Note: the PDK is modified. The flow below ran on IHP SG13G2 with a modified .lib file, in which the cells' delays, pin capacitances and power were randomly rescaled. The results are therefore not those of the original IHP SG13G2. The other PDK files (.lef, .gds, wire RC) are unchanged.

$ cat src/rtl/d_operand_unit.sv
// d_operand_unit: decode-stage operand block for the 5-stage MIPS pipeline.
// Holds the F/D pipeline register and the general register file, resolves
// rs/rt through NFWD priority-ordered forwarding channels, raises its own
// load-use / not-ready stall and keeps a saturating count of stalled cycles.
// Optional macro REG_BYPASS_EN: a same-cycle W-stage write becomes visible
// to the D-stage read (write-through). Without it the array value is
// returned and the W stage must be supplied as a forwarding channel.
module d_operand_unit #(
  parameter int          W        = 32,
  parameter int          AW       = 5,
  parameter int          NFWD     = 2,
  parameter logic [31:0] RESET_PC = 32'h0000_3000,
  parameter int          CNT_W    = 16
) (
  input  logic                Clk,
  input  logic                Rst,
  input  logic                Reg_Rst,
  input  logic                We,
  input  logic [31:0]         IR_in,
  input  logic [31:0]         PC_in,
  input  logic                use_a1,
  input  logic                use_a2,
  input  logic                rf_we,
  input  logic [AW-1:0]       rf_a3,
  input  logic [W-1:0]        rf_wd,
  input  logic [NFWD-1:0]     fwd_we,
  input  logic [NFWD-1:0]     fwd_ready,
  input  logic [NFWD*AW-1:0]  fwd_a3,
  input  logic [NFWD*W-1:0]   fwd_wd,
  output logic [31:0]         IR_out,
  output logic [31:0]         PC_out,
  output logic [W-1:0]        RD1_out,
  output logic [W-1:0]        RD2_out,
  output logic                stall,
  output logic [CNT_W-1:0]    stall_cnt
);

  localparam int DEPTH = 2 ** AW;

  logic [31:0]      ir_p0;
  logic [31:0]      pc_p0;
  logic [CNT_W-1:0] stall_cnt_p0;
  logic [W-1:0]     rf [DEPTH];

  logic [AW-1:0]    a1;
  logic [AW-1:0]    a2;
  logic [W:0]       res1;
  logic [W:0]       res2;
  logic             pend1;
  logic             pend2;

  // Counter increment that sticks at all-ones instead of wrapping.
  function automatic logic [CNT_W-1:0] sat_inc(input logic [CNT_W-1:0] v);
    return (&v) ? v : v + 1'b1;
  endfunction

  // Resolve one read port; result is {pending, data}. The first matching
  // channel decides: a not-ready match blocks older channels and the array.
  function automatic logic [W:0] resolve(input logic [AW-1:0] addr);
    logic         hit;
    logic [W:0]   r;
    hit = 1'b0;
    r   = '0;
    if (addr != '0) begin
      for (int i = 0; i < NFWD; i++) begin
        if (!hit && fwd_we[i] && (fwd_a3[i*AW +: AW] == addr)) begin
          hit = 1'b1;
          if (fwd_ready[i]) r = {1'b0, fwd_wd[i*W +: W]};
          else              r = {1'b1, {W{1'b0}}};
        end
      end
      if (!hit) begin
`ifdef REG_BYPASS_EN
        if (rf_we && (rf_a3 == addr)) r = {1'b0, rf_wd};
        else                          r = {1'b0, rf[addr]};
`else
        r = {1'b0, rf[addr]};
`endif
      end
    end
    return r;
  endfunction

  assign a1 = ir_p0[21 +: AW];
  assign a2 = ir_p0[16 +: AW];

  // Combinational operand resolution and stall generation.
  always_comb begin
    res1  = resolve(a1);
    res2  = resolve(a2);
    pend1 = res1[W];
    pend2 = res2[W];
  end

  assign RD1_out   = res1[W-1:0];
  assign RD2_out   = res2[W-1:0];
  assign stall     = (pend1 && use_a1) || (pend2 && use_a2);
  assign IR_out    = ir_p0;
  assign PC_out    = pc_p0;
  assign stall_cnt = stall_cnt_p0;

  // ---- F/D boundary: flush inserts a nop carrying its PC, stall holds ----
  always_ff @(posedge Clk or posedge Rst) begin
    if (Rst) begin
      ir_p0 <= '0;
      pc_p0 <= RESET_PC;
    end else if (Reg_Rst) begin
      ir_p0 <= '0;
      pc_p0 <= PC_in;
    end else if (We && !stall) begin
      ir_p0 <= IR_in;
      pc_p0 <= PC_in;
    end
  end

  // Register file write from W stage; $0 is never written.
  always_ff @(posedge Clk or posedge Rst) begin
    if (Rst) begin
      for (int i = 0; i < DEPTH; i++) rf[i] <= '0;
    end else if (rf_we && (rf_a3 != '0)) begin
      rf[rf_a3] <= rf_wd;
    end
  end

  // Saturating stalled-cycle counter, cleared only by reset.
  always_ff @(posedge Clk or posedge Rst) begin
    if (Rst)        stall_cnt_p0 <= '0;
    else if (stall) stall_cnt_p0 <= sat_inc(stall_cnt_p0);
  end

endmodule

$ cat config.mk
export PLATFORM = ihp-sg13g2
export DESIGN_NAME = d_operand_unit
export DESIGN_NICKNAME = d
export VERILOG_FILES = /design/src/rtl/d_operand_unit.sv
export SDC_FILE = /design/constraint.sdc
export NUM_CORES = 2
export LEC_CHECK = 0
export ABC_AREA = 1
export BUFFER_PORTS_ARGS = -buffer_cell sg13g2_buf_2
export CORE_ASPECT_RATIO = 0.75
export CORE_UTILIZATION = 51
export CTS_BUF_LIST = sg13g2_buf_8 sg13g2_buf_16
export DETAILED_ROUTE_END_ITERATION = 16
export LIB_FILES = /design/modified/sg13g2_stdcell_typ_1p20V_25C.lib
export PLACE_DENSITY_LB_ADDON = 0.1
export SYNTH_ARGS = -nofsm -noshare
export SYNTH_HDL_FRONTEND = slang
export SYNTH_SLANG_ARGS = --single-unit
$ cat constraint.sdc
create_clock -name Clk -period 12.2 [get_ports Clk]
set_input_delay 1.83 -clock Clk [delete_from_list [all_inputs] [get_ports Clk]]
set_output_delay 1.83 -clock Clk [all_outputs]
set_load 0.01 [all_outputs]
$ cat ihp-sg13g2_excerpts/config.mk
# From ihp-sg13g2/config.mk (excerpt)
# The design's config.mk overrides what is set with ?=.
export DONT_USE_CELLS += \
sg13g2_lgcp_1 \
sg13g2_sighold \
sg13g2_slgcp_1 \
sg13g2_dfrbp_2
export IO_PLACER_V ?= Metal2
export IO_PLACER_H ?= Metal3
export MIN_ROUTING_LAYER    ?= Metal2
export MAX_ROUTING_LAYER    ?= Metal5
$ cat ihp-sg13g2_excerpts/tech.lef
# From ihp-sg13g2/lef/sg13g2_tech.lef (excerpt)
LAYER Metal1
  TYPE ROUTING ;
  DIRECTION HORIZONTAL ;
  PITCH 0.42 ;
  WIDTH 0.16 ;
END Metal1
LAYER Metal2
  TYPE ROUTING ;
  DIRECTION VERTICAL ;
  PITCH 0.48 ;
  WIDTH 0.20 ;
END Metal2
LAYER Metal3
  TYPE ROUTING ;
  DIRECTION HORIZONTAL ;
  PITCH 0.42 ;
  WIDTH 0.20 ;
END Metal3
LAYER Metal4
  TYPE ROUTING ;
  DIRECTION VERTICAL ;
  PITCH 0.48 ;
  WIDTH 0.20 ;
END Metal4
LAYER Metal5
  TYPE ROUTING ;
  DIRECTION HORIZONTAL ;
  PITCH 0.42 ;
  WIDTH 0.20 ;
END Metal5
# From ihp-sg13g2/lef/sg13g2_stdcell.lef (excerpt)
SITE CoreSite
  CLASS CORE ;
  SIZE 0.48 BY 3.78 ;
END CoreSite
$ cat ihp-sg13g2_excerpts/setRC.tcl
# From ihp-sg13g2/setRC.tcl (excerpt)
# Resistance in kohm and capacitance in pF, per um of wire. Final timing uses extracted values instead.
set_layer_rc -layer Metal2 -resistance 2.53519E-03 -capacitance 1.69121E-04
set_layer_rc -layer Metal3 -resistance 1.54329E-03 -capacitance 1.82832E-04
set_layer_rc -layer Metal4 -resistance 6.31424E-04 -capacitance 1.66454E-04
set_layer_rc -layer Metal5 -resistance 6.84051E-04 -capacitance 8.57431E-05
set_wire_rc -signal -resistance 2.07259E-03 -capacitance 1.73072E-04
set_wire_rc -clock -resistance 2.48603E-03 -capacitance 1.44812E-04
$ cat ihp-sg13g2_excerpts/modified/cells.lib
/* modified .lib (not the original values) */
/* An excerpt, not the whole library; the values are the modified ones that the flow read. Cells:
   for some kinds of gate, the type with the most instances after synthesis. It also covers part of
   the worst setup path after synthesis. Some of that path's arcs have their delay table, with only
   the index points near the path's slews and loads. Where several tables fit an arc's edges, the
   slowest sets its delay; tables that set no delay on this path are left out. The other tables are
   samples, cut to their first index points. Other cells, attributes and tables are omitted. */
/* /design/modified/sg13g2_stdcell_typ_1p20V_25C.lib (modified) */
library (sg13g2_stdcell_typ_1p20V_25C) {
  delay_model : table_lookup;
  capacitive_load_unit (1,pf);
  leakage_power_unit : "1pW";
  time_unit : "1ns";
  voltage_unit : "1V";
  input_threshold_pct_fall : 50;
  input_threshold_pct_rise : 50;
  nom_voltage : 1.2;
  output_threshold_pct_fall : 50;
  output_threshold_pct_rise : 50;
  slew_lower_threshold_pct_fall : 20;
  slew_lower_threshold_pct_rise : 20;
  slew_upper_threshold_pct_fall : 80;
  slew_upper_threshold_pct_rise : 80;
  power_lut_template (POWER_7x7ds1) {
    variable_1 : input_transition_time;
    variable_2 : total_output_net_capacitance;
  }
  lu_table_template (TIMING_DELAY_7x7ds1) {
    variable_1 : input_net_transition;
    variable_2 : total_output_net_capacitance;
  }
  power_lut_template (passive_POWER_7x1ds1) {
    variable_1 : input_transition_time;
  }
  cell (sg13g2_a21oi_1) {
    area : 9.072;
    cell_leakage_power : 91.5816;
    pin (Y) {
      direction : "output";
      function : "!((A1*A2)+B1)";
      max_capacitance : 0.3;
      internal_power () {
        related_pin : "B1";
        rise_power (POWER_7x7ds1) {
          index_1 ("0.0186, 0.0966");
          index_2 ("0.001, 0.0234, 0.039");
          values ( \
            "0.00134492, 0.00161325, 0.0015885", \
            "0.00130927, 0.00146401, 0.00149281" \
          );
        }
      }
    }
    pin (A1) {
      direction : "input";
      capacitance : 0.00241114;
    }
    pin (A2) {
      direction : "input";
      capacitance : 0.00243959;
    }
    pin (B1) {
      direction : "input";
      capacitance : 0.00230263;
    }
  }
  cell (sg13g2_a221oi_1) {
    area : 14.5152;
    pin (Y) {
      direction : "output";
      function : "!((A1*A2)+(B1*B2)+C1)";
      max_capacitance : 0.3;
      timing () {
        related_pin : "B2";
        timing_sense : negative_unate;
        timing_type : combinational;
        when : "(A1 * !A2 * B1 * !C1)";
        cell_rise (TIMING_DELAY_7x7ds1) {
          index_1 ("0.0186, 0.0966");
          index_2 ("0.001, 0.0234");
          values ( \
            "0.0976758, 0.279279", \
            "0.124003, 0.307207" \
          );
        }
      }
    }
    pin (A1) {
      direction : "input";
      capacitance : 0.00237324;
    }
    pin (A2) {
      direction : "input";
      capacitance : 0.00240198;
    }
    pin (B1) {
      direction : "input";
      capacitance : 0.00233962;
    }
    pin (B2) {
      direction : "input";
      capacitance : 0.00241647;
    }
    pin (C1) {
      direction : "input";
      capacitance : 0.00228472;
    }
  }
  cell (sg13g2_and2_1) {
    area : 9.072;
    cell_leakage_power : 71.5572;
    pin (X) {
      direction : "output";
      function : "(A*B)";
      max_capacitance : 0.3;
      timing () {
        related_pin : "A";
        timing_sense : positive_unate;
        timing_type : combinational;
        cell_rise (TIMING_DELAY_7x7ds1) {
          index_1 ("0.0186, 0.0966");
          index_2 ("0.001, 0.0234, 0.039");
          values ( \
            "0.0503861, 0.102662, 0.135877", \
            "0.0748503, 0.127866, 0.161023" \
          );
        }
      }
    }
    pin (A) {
      direction : "input";
      capacitance : 0.0020849;
    }
    pin (B) {
      direction : "input";
      capacitance : 0.00207962;
    }
  }
  cell (sg13g2_buf_1) {
    area : 7.2576;
    cell_leakage_power : 103.698;
    pin (X) {
      direction : "output";
      function : "A";
      max_capacitance : 0.3;
    }
    pin (A) {
      direction : "input";
      capacitance : 0.00251236;
    }
  }
  cell (sg13g2_buf_2) {
    area : 9.072;
    pin (X) {
      direction : "output";
      function : "A";
      max_capacitance : 0.6;
      timing () {
        related_pin : "A";
        timing_sense : positive_unate;
        timing_type : combinational;
        cell_fall (TIMING_DELAY_7x7ds1) {
          index_1 ("0.0186, 0.0966");
          index_2 ("0.001, 0.0468");
          values ( \
            "0.040902, 0.0821206", \
            "0.0652102, 0.1073" \
          );
        }
      }
    }
    pin (A) {
      direction : "input";
      capacitance : 0.00290738;
    }
  }
  cell (sg13g2_dfrbpq_1) {
    area : 48.9888;
    cell_leakage_power : 393.097;
    pin (Q) {
      direction : "output";
      function : "IQ";
      max_capacitance : 0.3;
      timing () {
        related_pin : "CLK";
        timing_sense : non_unate;
        timing_type : rising_edge;
        cell_rise (TIMING_DELAY_7x7ds1) {
          index_1 ("0.0186, 0.0966, 0.174");
          index_2 ("0.001, 0.0234");
          values ( \
            "0.103166, 0.146227", \
            "0.127963, 0.171403", \
            "0.144904, 0.188265" \
          );
        }
      }
    }
    pin (CLK) {
      direction : "input";
      capacitance : 0.00235423;
      internal_power () {
        rise_power (passive_POWER_7x1ds1) {
          index_1 ("0.0186, 0.0966");
          values ( \
            "0.0127038, 0.0122596" \
          );
        }
      }
    }
    pin (D) {
      direction : "input";
      capacitance : 0.00120668;
    }
    pin (RESET_B) {
      direction : "input";
      capacitance : 0.00432366;
    }
    ff (IQ,IQN) {
      clear : "RESET_B'";
      clocked_on : "CLK";
      next_state : "D";
    }
  }
  cell (sg13g2_inv_1) {
    area : 5.4432;
    cell_leakage_power : 67.4134;
    pin (Y) {
      direction : "output";
      function : "!(A)";
      max_capacitance : 0.3;
      timing () {
        related_pin : "A";
        timing_sense : negative_unate;
        timing_type : combinational;
        cell_rise (TIMING_DELAY_7x7ds1) {
          index_1 ("0.0186, 0.0966");
          index_2 ("0.001, 0.0234");
          values ( \
            "0.0146009, 0.0602768", \
            "0.0282817, 0.0904391" \
          );
        }
      }
    }
    pin (A) {
      direction : "input";
      capacitance : 0.00237998;
    }
  }
  cell (sg13g2_mux2_1) {
    area : 18.144;
    cell_leakage_power : 128.096;
    pin (X) {
      direction : "output";
      function : "(!S*A0)+(S*A1)";
      max_capacitance : 0.3;
      timing () {
        related_pin : "A0";
        timing_sense : positive_unate;
        timing_type : combinational;
        cell_rise (TIMING_DELAY_7x7ds1) {
          index_1 ("0.0186, 0.0966");
          index_2 ("0.001, 0.0234, 0.039");
          values ( \
            "0.0653205, 0.123709, 0.160411", \
            "0.0946831, 0.153347, 0.190128" \
          );
        }
      }
    }
    pin (A0) {
      direction : "input";
      capacitance : 0.00211322;
    }
    pin (A1) {
      direction : "input";
      capacitance : 0.0021923;
    }
    pin (S) {
      direction : "input";
      capacitance : 0.00383824;
    }
  }
  cell (sg13g2_nand2_1) {
    area : 7.2576;
    cell_leakage_power : 74.746;
    pin (Y) {
      direction : "output";
      function : "!(A*B)";
      max_capacitance : 0.3;
      timing () {
        related_pin : "A";
        timing_sense : negative_unate;
        timing_type : combinational;
        cell_fall (TIMING_DELAY_7x7ds1) {
          index_1 ("0.0186, 0.0966");
          index_2 ("0.001, 0.0234");
          values ( \
            "0.0388926, 0.160143", \
            "0.0682812, 0.213623" \
          );
        }
      }
    }
    pin (A) {
      direction : "input";
      capacitance : 0.00213559;
    }
    pin (B) {
      direction : "input";
      capacitance : 0.00220381;
    }
  }
  cell (sg13g2_nor2_1) {
    area : 7.2576;
    cell_leakage_power : 93.7036;
    pin (Y) {
      direction : "output";
      function : "!(A+B)";
      max_capacitance : 0.3;
      timing () {
        related_pin : "A";
        timing_sense : negative_unate;
        timing_type : combinational;
        cell_rise (TIMING_DELAY_7x7ds1) {
          index_1 ("0.0186, 0.0966");
          index_2 ("0.001, 0.0234");
          values ( \
            "0.0364947, 0.150438", \
            "0.0570812, 0.177515" \
          );
        }
      }
      timing () {
        related_pin : "B";
        timing_sense : negative_unate;
        timing_type : combinational;
        cell_fall (TIMING_DELAY_7x7ds1) {
          index_1 ("0.0186, 0.0966, 0.174");
          index_2 ("0.001, 0.0234");
          values ( \
            "0.0190867, 0.0641543", \
            "0.037581, 0.104209", \
            "0.0474529, 0.134117" \
          );
        }
      }
      internal_power () {
        related_pin : "B";
        rise_power (POWER_7x7ds1) {
          index_1 ("0.0186, 0.0966");
          index_2 ("0.001, 0.0234, 0.039");
          values ( \
            "0.00171762, 0.00203889, 0.00204082", \
            "0.00165348, 0.00184412, 0.00187143" \
          );
        }
      }
    }
    pin (A) {
      direction : "input";
      capacitance : 0.00243254;
    }
    pin (B) {
      direction : "input";
      capacitance : 0.00233525;
    }
  }
  cell (sg13g2_o21ai_1) {
    area : 9.072;
    cell_leakage_power : 67.1192;
    pin (Y) {
      direction : "output";
      function : "!((A1+A2)*B1)";
      max_capacitance : 0.3;
      timing () {
        related_pin : "A1";
        timing_sense : negative_unate;
        timing_type : combinational;
        cell_rise (TIMING_DELAY_7x7ds1) {
          index_1 ("0.0186, 0.0966, 0.174");
          index_2 ("0.001, 0.0234, 0.039");
          values ( \
            "0.0775361, 0.259407, 0.383941", \
            "0.110604, 0.296997, 0.42186", \
            "0.132105, 0.329167, 0.454487" \
          );
        }
      }
    }
    pin (A1) {
      direction : "input";
      capacitance : 0.00249495;
    }
    pin (A2) {
      direction : "input";
      capacitance : 0.00247204;
    }
    pin (B1) {
      direction : "input";
      capacitance : 0.00237513;
    }
  }
  cell (sg13g2_or3_1) {
    area : 12.7008;
    cell_leakage_power : 68.2769;
    pin (X) {
      direction : "output";
      function : "(A+B+C)";
      max_capacitance : 0.3;
      timing () {
        related_pin : "A";
        timing_sense : positive_unate;
        timing_type : combinational;
        cell_rise (TIMING_DELAY_7x7ds1) {
          index_1 ("0.0186, 0.0966");
          index_2 ("0.001, 0.0234, 0.039");
          values ( \
            "0.0613286, 0.125587, 0.167112", \
            "0.10017, 0.164803, 0.20629" \
          );
        }
      }
    }
    pin (A) {
      direction : "input";
      capacitance : 0.00212727;
    }
    pin (B) {
      direction : "input";
      capacitance : 0.00207266;
    }
    pin (C) {
      direction : "input";
      capacitance : 0.00197053;
    }
  }
  cell (sg13g2_xor2_1) {
    area : 14.5152;
    cell_leakage_power : 194.058;
    pin (X) {
      direction : "output";
      function : "(A^B)";
      max_capacitance : 0.3;
      timing () {
        related_pin : "A";
        timing_sense : non_unate;
        timing_type : combinational;
        cell_rise (TIMING_DELAY_7x7ds1) {
          index_1 ("0.0186, 0.0966");
          index_2 ("0.001, 0.0234, 0.039");
          values ( \
            "0.0416956, 0.135374, 0.199533", \
            "0.0620111, 0.158875, 0.223243" \
          );
        }
      }
    }
    pin (A) {
      direction : "input";
      capacitance : 0.00488348;
    }
    pin (B) {
      direction : "input";
      capacitance : 0.00436527;
    }
  }
}
Results with the modified .lib:
# Cells and area after synthesis, for the excerpt's cell types
# cell count total_area_um2
set synth_cells_by_type {}
lappend synth_cells_by_type {nor2_1 1603 11633.9}
lappend synth_cells_by_type {a21oi_1 1521 13798.5}
lappend synth_cells_by_type {dfrbpq_1 1072 52516.0}
lappend synth_cells_by_type {inv_1 582 3167.9}
lappend synth_cells_by_type {buf_1 570 4136.8}
lappend synth_cells_by_type {a221oi_1 363 5269.0}
lappend synth_cells_by_type {o21ai_1 295 2676.2}
lappend synth_cells_by_type {buf_2 130 1179.4}
lappend synth_cells_by_type {mux2_1 113 2050.3}
lappend synth_cells_by_type {and2_1 99 898.1}
lappend synth_cells_by_type {nand2_1 43 312.1}
lappend synth_cells_by_type {xor2_1 15 217.7}
lappend synth_cells_by_type {or3_1 10 127.0}
lappend synth_cells_by_type {{types not in the excerpt (20)} 973 9991.2}
lappend synth_cells_by_type {{all cells} 7389 107974.3}

# Slew, load and delay along the worst setup path after synthesis
# Ideal clock, no wire load.
dict set report synth_path_start {
  path_kind {input to output}
  input_arrival_ns 1.8300
}
# cell pins edge_in_out input_transition_ns fanout load_cap_pF cell_delay_ns
set synth_path_arcs {}
lappend synth_path_arcs {nor2_1 {A -> Y} {rise -> fall} 0.0000 1 0.0025 0.0191}
lappend synth_path_arcs {nor2_1 {A -> Y} {fall -> rise} 0.0132 1 0.0022 0.0410}
lappend synth_path_arcs {nand2_1 {A -> Y} {rise -> fall} 0.0313 1 0.0045 0.0633}
lappend synth_path_arcs {nor4_2 {C -> Y} {fall -> rise} 0.0519 1 0.0030 0.0986}
lappend synth_path_arcs {buf_2 {A -> X} {rise -> rise} 0.0786 4 0.0121 0.0684}
lappend synth_path_arcs {nor2_1 {B -> Y} {rise -> fall} 0.0260 1 0.0029 0.0248}
lappend synth_path_arcs {buf_2 {A -> X} {fall -> fall} 0.0210 3 0.0072 0.0473}
lappend synth_path_arcs {buf_1 {A -> X} {fall -> fall} 0.0167 10 0.0239 0.0724}
lappend synth_path_arcs {buf_1 {A -> X} {fall -> fall} 0.0544 10 0.0236 0.0832}
lappend synth_path_arcs {a221oi_1 {B2 -> Y} {fall -> rise} 0.0541 1 0.0024 0.1210}
lappend synth_path_arcs {nor2_1 {B -> Y} {rise -> fall} 0.0922 1 0.0100 0.0628}
dict set report synth_capture {
  arrival_ns 2.5318
  required_time_ns 10.3700
  slack_ns 7.8382
}

Results with the modified .lib:
==> metrics.txt <==
Worst Max-Slew Pin Slew=between 900 and 1000 ps; placed cells=8,108; Antenna Violating Nets Remaining=0; Mapped Avg Cell Area=approximately 15 µm²; Max Cap Viol=0; total power=roughly 12 mW; Tcrit/Tclk final=41.0%; Synth-to-Final Area Change=12.7%; Worst Path Max Fanout=8; post-synthesis sequential area ratio=between 40% and 50%; fmax=0.200 GHz; Site Rows=~110; DR iter-0 viols=6,252; Worst VDD drop=about 1300 µV; Syn Std Cell Area=around 110,000 µm²; CTS tree=done; Synth top area share=about half; routed wl Metal3=167 mm; crit start category=input pin; post-cts repair resize count=0; post-synth top area cell=dfrbpq_1; CTS root buffer=buf_16; H-tree levels=5; Die Footprint=245,000 µm²; Worst-Skew Late Latency=280 ps; cts hold-fix bufs=0; vias in the first global route=around 60,000; GRT Total Usage=a little under a fifth; commonest non-fill, non-tap cell in the layout=nor2_1; status=complete, but fails checks; worst min-delay path class=reg -> reg; Rel. slew slack=between 60% and 70%; Worst setup EP type=output pin; share of cells above drive strength 1=a little under 7%; FF+latch count, synth=1,072; gpl congestion=about 0.56; setup bufs post-CTS=0; Final Max Tran Viols=0; Finished Layout Cells=~8,300; final setup violation count=0; first-pass GRT wire length=around 500 mm; Post-Place Setup Slack=a little over 7000 ps; critical-path cell list=buf_2 -> xor2_1 -> nor3_1 -> nand2_1 -> nor2_1 -> buf_1 -> a22oi_1 -> a21oi_1 -> buf_2; initial core utilization=slightly above 50%; Congestion Overflow GR=0; Core Region=~210,000 µm²; Ys Warns=1; drt pass-1 iters=5; CP Class=in -> out; CP max-delay cell=nor2_1; Reg2Reg Setup Slack=about 8500 ps; top_reg_cell synth=dfrbpq_1; Worst path max stage delay=360 ps; # clock sinks=around 1,100; final count of hold timing violations=0; # DRC=0; worst setup margin=about 7200 ps; IO Pins=between 300 and 400; PwrDens=slightly below 100 nW/µm²; DR vias=~62,000; antenna violations before repair=7; Synth cell types=33; Die Width=~570 µm; pin count of the biggest net entering global routing=17; Reg clk slew, reported paths=around 10 ps; Critical Path Most Common Cell=buf_2; pins over their fanout limit=1; Clock Tree Buf Depth=4; Tap Count=0; setup_tns=0 ps; failing checks=fanout limit; Worst Skew=10.3 ps; Leak=around 5700 nW; nets=~8,500; I/O Buffers=330; most frequent cells in the layout=1,603 x nor2_1, 1,521 x a21oi_1, 1,130 x buf_1; drt via density=roughly 7.5; Synth Net Count=around 7,600; data required time of the worst path=roughly 10,000 ps; DR WL Metal4=approximately 32 mm; final WL=356 mm; Post-Synthesis Cells=~7,400; Die H=433 µm; CTS Buf Count=about 180; wire per inst=42.9 µm; Detailed Place HPWL=about 280 mm; Metal2 WL=roughly 160 mm; RSZ-0062 raised after global routing=no; min Tclk post-route=approximately 5000 ps; CP arrival=3170 ps; Synth area leaders=dfrbpq_1 49%, a21oi_1 13%, nor2_1 11%
report_power, final:
| group | internal (mW) | switching, mW | total, mW |
|---|---|---|---|
| registers | 6.58 | 0.350 | 6.93 |
| clock network | 2.24 | 1.15 | 3.39 |
| logic | 0.492 | 0.928 | 1.42 |
cells by family after synthesis:
group                     count (synthesis)  share of synthesized area [%]
and+or+nand+nor                        2453                           18.2
DFF                                    1072                           48.6
xor gates and xnor gates                 29                          0.390
muxes                                   113                           1.90
buffers and inverters                  1332                           8.59
AOI/OAI and AO/OA                      2390                           22.3
flip-flops by register name (all words and copies together), names as in the netlist:
register / count
rf: 992
IR_out: 32
stall_cnt: 16
PC_out: 32
cell type report:
class                   instances  area (µm²)
diodes                          1        5.44
clock buffers                 189        8570
fillers                     11400       89000
inverters                     591        3260
multi-input cells            4985       46200
flip-flops and latches       1072       52500
repair buffers               1460       11200
worst max-delay path, delay by kind of cell:
| family | cells | cell delay [ps] |
|---|---|---|
| buf+inv | 3 | 330 |
| xor+xnor | 1 | 60 |
| simple gates | 3 | 590 |
| compound gates | 2 | 370 |
layer usage:
metal,vias to the layer above,GRT usage (%),share of wire [%]
Metal1,28000,-,-
Metal3,3804,30.9,47
Metal5,-,0.139,0.51
Metal4,146,2.12,9.0
Metal2,30200,40.0,44
synthesized netlist by cell type (6+ instances only):
library cell	number
nor2_1	1603
a21oi_1	1521
dfrbpq_1	1072
inv_1	582
buf_1	570
nor3_1	372
a221oi_1	363
o21ai_1	295
a22oi_1	210
nor2b_1	166
buf_2	130
mux2_1	113
and2_1	99
nor4_1	86
nand2_1	43
buf_4	30
xor2_1	15
nand3_1	14
xnor2_1	14
and3_1	12
buf_8	11
nor2_2	11
nor2b_2	11
or3_1	10
nand3b_1	9
nand2b_1	8
nor4_2	6
per-stage QoR:
| step | area [µm²] | hold slack, ps | utilization [%] |
|---|---|---|---|
| final | 122000 | 190 | 57.8 |
| after floorplan | 108000 | 183 | - |
| after CTS | 122000 | 192 | 57.8 |
| after global routing | 122000 | 202 | 57.8 |
| after detailed placement | 113000 | 189 | 53.7 |
| after global placement | 113000 | 185 | 53.7 |
final timing paths:
path / from / endpoint / depth (start not counted)
setup / recovery: fwd_a3[9] / RD2_out[9] / 9
hold / removal: PC_out[16] / PC_out[16] / 2
setup reg to reg: IR_out[22] / PC_out[5] / 16
hold reg to reg: PC_out[16] / PC_out[16] / 2
max in group asynchronous: Rst / rf[152] / 13
min in group asynchronous: Rst / stall_cnt[15] / 2
Note: power is estimated with default switching activity, not from simulation.
